## config.mk

```make
export PLATFORM = asap7
export DESIGN_NAME = bht_port_scheduler
export DESIGN_NICKNAME = d
export VERILOG_FILES = /design/src/rtl/bht_pkg.sv /design/src/rtl/bht_update_fifo.sv /design/src/rtl/bht_port_scheduler.sv
export SDC_FILE = /design/constraint.sdc
export NUM_CORES = 1
export LEC_CHECK = 0
export BUFFER_PORTS_ARGS = -buffer_cell BUFx2_ASAP7_75t_R
export CAP_MARGIN = 0
export CORE_MARGIN = 2
export CORE_UTILIZATION = 58
export CORNER = BC
export CTS_BUF_LIST = BUFx16f_ASAP7_75t_R
export CTS_CLUSTER_DIAMETER = 20
export CTS_CLUSTER_SIZE = 14
export DETAILED_ROUTE_END_ITERATION = 10
export GPL_TIMING_DRIVEN = 0
export PLACE_DENSITY = 0.9
export SLEW_MARGIN = 20
export SYNTH_ARGS = -nofsm -noshare
export SYNTH_HDL_FRONTEND = slang
export SYNTH_SLANG_ARGS = --single-unit
```

## constraint.sdc

```tcl
# times in ps, capacitances in fF
create_clock -name clk -period 215 [get_ports clk]
set_input_delay 0 -clock clk [delete_from_list [all_inputs] [get_ports clk]]
set_output_delay 0 -clock clk [all_outputs]
set_load 2 [all_outputs]
```

## src/rtl/bht_pkg.sv

```systemverilog
// bht_pkg: shared state, counter type and saturating arithmetic for the BHT port scheduler
package bht_pkg;
    typedef enum logic [1:0] {INIT, RUN, UPD_RD, UPD_WR} state_e;
    typedef logic [1:0] cnt_t;
    localparam cnt_t CNT_WNT = 2'b01;
    function automatic cnt_t sat_update(cnt_t cnt, logic taken);
        return taken ? ((cnt == 2'b11) ? cnt : cnt + 2'b01)
                     : ((cnt == 2'b00) ? cnt : cnt - 2'b01);
    endfunction
endpackage

```

## src/rtl/bht_update_fifo.sv

```systemverilog
// bht_update_fifo: small circular FIFO holding resolved branch updates until the port is free
module bht_update_fifo #(
    parameter int WIDTH = 5,
    parameter int DEPTH = 4
) (
    input  logic             clk_i,
    input  logic             rst_ni,
    input  logic             push_i,
    input  logic [WIDTH-1:0] data_i,
    input  logic             pop_i,
    output logic [WIDTH-1:0] head_o,
    output logic             full_o,
    output logic             empty_o
);
    localparam int PW = $clog2(DEPTH);
    localparam int CW = PW + 1;
    logic [WIDTH-1:0] mem_q [DEPTH];
    logic [PW-1:0]    wr_q, rd_q;
    logic [CW-1:0]    cnt_q;
    logic             do_push, do_pop;
    assign full_o  = (cnt_q == CW'(DEPTH));
    assign empty_o = (cnt_q == '0);
    assign do_push = push_i && !full_o;
    assign do_pop  = pop_i && !empty_o;
    assign head_o  = mem_q[rd_q];
    // pointers and occupancy; a simultaneous push and pop leaves the count unchanged
    always_ff @(posedge clk_i or negedge rst_ni) begin
        if (!rst_ni) begin
            wr_q  <= '0;
            rd_q  <= '0;
            cnt_q <= '0;
        end else begin
            wr_q  <= wr_q + PW'(do_push);
            rd_q  <= rd_q + PW'(do_pop);
            cnt_q <= cnt_q + CW'(do_push) - CW'(do_pop);
        end
    end
    // storage needs no reset: only slots below the occupancy count are ever read
    always_ff @(posedge clk_i) begin
        if (do_push) mem_q[wr_q] <= data_i;
    end
endmodule

```

## src/rtl/bht_port_scheduler.sv

```systemverilog
// bht_port_scheduler: arbitrates one single-ported 2-bit BHT between lookups and queued updates
module bht_port_scheduler
    import bht_pkg::*;
#(
    parameter int ADDR_W     = 4,
    parameter int FIFO_DEPTH = 4
) (
    input  logic              clk,
    input  logic              rst,
    input  logic              lk_valid,
    input  logic [ADDR_W-1:0] lk_addr,
    output logic              lk_ready,
    output logic              lk_resp_valid,
    output logic              lk_taken,
    input  logic              up_valid,
    input  logic [ADDR_W-1:0] up_addr,
    input  logic              up_taken,
    output logic              up_ready,
    output logic              tbl_en,
    output logic              tbl_we,
    output logic [ADDR_W-1:0] tbl_addr,
    output logic [1:0]        tbl_wdata,
    input  logic [1:0]        tbl_rdata,
    output logic              init_done
);
    state_e            state_q, state_d;
    logic [ADDR_W-1:0] idx_q, idx_d, upd_addr_q, upd_addr_d;
    logic              upd_taken_q, upd_taken_d;
    logic              lk_resp_valid_q, lk_resp_valid_d;
    logic              fifo_full, fifo_empty, fifo_pop;
    logic [ADDR_W:0]   fifo_head;

    bht_update_fifo #(.WIDTH(ADDR_W + 1), .DEPTH(FIFO_DEPTH)) u_fifo (
        .clk_i   (clk),
        .rst_ni  (rst),
        .push_i  (up_valid),
        .data_i  ({up_taken, up_addr}),
        .pop_i   (fifo_pop),
        .head_o  (fifo_head),
        .full_o  (fifo_full),
        .empty_o (fifo_empty)
    );

    assign up_ready      = !fifo_full;
    assign init_done     = (state_q != INIT);
    assign lk_resp_valid = lk_resp_valid_q;
    assign lk_taken      = lk_resp_valid_q & tbl_rdata[1];

    // port arbitration: clear sweep, then lookups win unless the FIFO is full
    always_comb begin
        state_d         = state_q;
        idx_d           = idx_q;
        upd_addr_d      = upd_addr_q;
        upd_taken_d     = upd_taken_q;
        lk_resp_valid_d = 1'b0;
        fifo_pop        = 1'b0;
        lk_ready        = 1'b0;
        tbl_en          = 1'b0;
        tbl_we          = 1'b0;
        tbl_addr        = upd_addr_q;
        tbl_wdata       = CNT_WNT;
        case (state_q)
            INIT: begin
                tbl_en   = 1'b1;
                tbl_we   = 1'b1;
                tbl_addr = idx_q;
                idx_d    = idx_q + 1'b1;
                state_d  = (idx_q == '1) ? RUN : INIT;
            end
            RUN: begin
                lk_ready = !fifo_full;
                if (lk_valid && !fifo_full) begin
                    tbl_en          = 1'b1;
                    tbl_addr        = lk_addr;
                    lk_resp_valid_d = 1'b1;
                end else if (!fifo_empty) begin
                    fifo_pop                  = 1'b1;
                    {upd_taken_d, upd_addr_d} = fifo_head;
                    state_d                   = UPD_RD;
                end
            end
            UPD_RD: begin
                tbl_en  = 1'b1;
                state_d = UPD_WR;
            end
            UPD_WR: begin
                tbl_en    = 1'b1;
                tbl_we    = 1'b1;
                tbl_wdata = sat_update(tbl_rdata, upd_taken_q);
                state_d   = RUN;
            end
            default: state_d = INIT;
        endcase
    end

    // state, sweep index, latched update entry and response flag
    always_ff @(posedge clk or negedge rst) begin
        if (!rst) begin
            state_q         <= INIT;
            idx_q           <= '0;
            upd_addr_q      <= '0;
            upd_taken_q     <= 1'b0;
            lk_resp_valid_q <= 1'b0;
        end else begin
            state_q         <= state_d;
            idx_q           <= idx_d;
            upd_addr_q      <= upd_addr_d;
            upd_taken_q     <= upd_taken_d;
            lk_resp_valid_q <= lk_resp_valid_d;
        end
    end
endmodule

```

==> impl_metrics.json <==
{
  "clock_path_buffers": 2,
  "grt.overflow.total": 0,
  "synth_seq_area_share": 0.426,
  "worst_setup_path_end_kind": "flop",
  "max_stage_delay_ps": 50,
  "cp-endpoint": "u_fifo.cnt_q[2]",
  "drive_gt1_frac": 0.409,
  "grt_max_degree": 20,
  "wirelength_um": 598,
  "power.leakage_nw": 22.0,
  "vias_per_cell": 6.34,
  "path_buf_inv": 2,
  "rr_worst_depth": 7,
  "synth_cell_type_count": 33,
  "drtIter0Drc": 61,
  "report.final.hold_viol_count": 0,
  "fin_tns_setup_ps": 0,
  "grt_pass1_wl_um": 993,
  "io_buffers": 27,
  "crit_path_start_kind": "flop",
  "ir_worst_vdd_mv": 10.7,
  "fillers": 275,
  "maxSlewHeadroom": 0.801,
  "finalSetupViolations": 0,
  "setup_slack_ps": 8.99,
  "multi_input_area_um2": 14.6,
  "diodes": 0,
  "finalClockSkew_ps": 1.86,
  "cts_buffers": 5,
  "io_pins": 28,
  "worstSetupStartpoint": "u_fifo.cnt_q[0]",
  "dr_wl_m4_um": 55,
  "power_w": 0.00203,
  "slew_viol_final": 0,
  "track_usage": 0.0604,
  "gp_congestion": 0.553,
  "worstSetupPathType": "flop to flop",
  "post-place-ws_ps": 6.19,
  "layout.nets": 311,
  "syn_to_final_growth_pct": 24.3,
  "arrival_ps": 224,
  "htree_levels": 2,
  "cp_cell_sequence": "BUFx3 -> AND3x1 -> AO21x1 -> BUFx6f -> OR3x1 -> FAx1 -> XNOR2x2",
  "ys_seq_elements": 39,
  "dp_hpwl_um": 423,
  "power.density_nw_per_um2": 53500,
  "reg2reg_slack_ps": 9,
  "drc": 0,
  "cp_top_family": "flip-flops",
  "drtAntennaViolNets": 0,
  "yosysTopAreaCell": "DFFASRHQNx1",
  "netlist_area_um2": 30.6,
  "min_period_over_period": 0.958,
  "critical_path_depth": 7,
  "num_rows": 26,
  "finalCriticalPeriod_ps": 206,
  "clock-sinks": 39,
  "path_clk_slew_ps": 8,
  "wl_per_cell_um": 1.72,
  "synth_ff_type": "DFFHQNx1",
  "wl_m2_um": 218,
  "root_buffer": "BUFx16f",
  "status": "finished, final reports clean",
  "num_vias": 2206,
  "r2r_start": "u_fifo.cnt_q[0]",
  "seqCellArea_um2": 13.0,
  "die_w_um": 11.3,
  "netlist_top_cells_area": "DFFASRHQNx1 (24%), DFFHQNx1 (19%), AO21x1 (5.7%), OA211x2 (5.7%), AND3x1 (4.6%)",
  "m3WireLength_um": 310,
  "required_ps": 233,
  "die_h_um": 11.3,
  "grt_pass1_vias": 2105,
  "worst_pin_slew_ps": 63.6,
  "whs_ps": 1.40,
  "synth.avg_cell_area_um2": 0.136,
  "cts_tree": "done",
  "rr_endpoint": "u_fifo.cnt_q[2]",
  "start_util": 0.606,
  "hold_class": "primary input to flop",
  "max-cap-violations": 0,
  "postLayoutCoreUtil": 0.754,
  "rsz0062_at_grt": "false",
  "ys_async_sr_fraction": 0.487,
  "synth_cells": 225,
  "synth_top_area_frac": 0.236,
  "dr.pass1.iters": 3,
  "dieArea_um2": 127,
  "worstPathMaxFanout": 9,
  "clock.fmax_mhz": 4850,
  "core-area_um2": 50.4,
  "clock_latency_ps": 31,
  "synth_warnings": 1,
  "cp_slowest_cell": "DFFASRHQNx1"
}
==> flip-flops by register name (all words and copies together) (netlist names) <==
register / count
u_fifo.cnt_q: 3
upd_taken_q: 1
u_fifo.mem_q: 20
state_q: 2
u_fifo.rd_q: 2
u_fifo.wr_q: 2
upd_addr_q: 4
idx_q: 4
lk_resp_valid: 1
==> routing by layer <==
metal	global-route usage	part of all wire
M7	0	0
M6	0	0
M4	0.0183	0.092
M5	0.0129	0.023
M3	0.127	0.52
M2	0.133	0.36
==> synth_stat cells, types with 2 or more instances <==
library cell,n
AND3x1,16
OAI22x1,4
XNOR2x2,6
AO21x1,20
BUFx2,3
DFFHQNx1,20
AOI21x1,2
MAJx2,2
BUFx3,4
NAND2x2,2
NAND2x1,16
OA211x2,15
NOR2x1,10
OR4x1,6
DFFASRHQNx1,19
OA21x2,11
OR2x2,3
XOR2x2,4
AO21x2,4
BUFx6f,6
AND2x2,6
INVx1,31
OR3x1,5
==> final cells by class <==
cell class	instances	area share
Multi-Input combinational cell	140	0.385
Sequential cell	39	0.343
Buffer	13	0.0380
Tie cell	19	0.0219
Timing Repair Buffer	45	0.0882
Clock buffer	5	0.0422
Tap cell	52	0.0399
Inverter	32	0.0372
Clock inverter	3	0.00460
==> how the worst min path moves through the flow <==
stage	to	from	depth (start not counted)	slack, ps
3_3_place_gp	u_fifo.cnt_q[1]	rst	1	9
6_report	lk_resp_valid	lk_valid	3	1
2_1_floorplan	idx_q[0]	rst	0	-17
4_1_cts	lk_resp_valid	lk_valid	3	0.8
3_5_place_dp	u_fifo.cnt_q[0]	rst	1	9
5_1_grt	lk_resp_valid	lk_valid	3	2
==> report_power, final <==
| group | total, W | switching, W | internal [W] |
|---|---|---|---|
| logic | 0.00106 | 0.000484 | 0.000580 |
| clock network | 0.000331 | 0.000115 | 0.000216 |
| registers | 0.000637 | 0.000117 | 0.000520 |
| total | 0.00203 | 0.000716 | 0.00132 |
==> metrics by stage <==
stage               std cells  cell area [um2]
floorplan                 243             31.4
CTS                       348             38.0
detailed placement        322             34.8
finish                    348             38.0
global route              348             38.0
global placement          322             34.8
==> kinds of logic (layout without fill, tap and decap cells) <==
logic type                 Yosys count  count (layout)  synth area share
DFF                                 39              39             0.426
adders and majority gates            3               3            0.0153
AOI/OAI and AO/OA                   58              58             0.201
buffers and inverters               45              98            0.0935
other                                1              19           0.00143
and+or+nand+nor                     69              69             0.210
xor gates and xnor gates            10              10            0.0525
==> layout by cell type (no fill, tap or decap), types with 3 or more instances in the layout <==
cell type and count:
NAND2x1 16, TIEHIx1 19, XOR2x2 4, OA21x2 11, BUFx2 43, DFFHQNx1 20
OR2x2 3, NOR2x1 10, AND3x1 16, BUFx3 9, XNOR2x2 6, BUFx16f 5
OA211x2 15, DFFASRHQNx1 19, AND2x2 6, OR4x1 6, INVx1 32, AO21x2 4
OAI22x1 4, OR3x1 5, BUFx6f 6, AO21x1 20
==> repair_timing <==
action / CTS / global route
hold endpoints to repair: 37 / 0
hold buffers: 13 / 0
setup buffers: 5 / 0
setup endpoints to repair: 4 / 0
gates resized for setup: 0 / 0
==> tightest hold or removal path: stages <==
cell and delay, ps:
BUFx2 16, AND3x1 14, BUFx6f 13
Note: power is estimated with default switching activity, not from simulation.
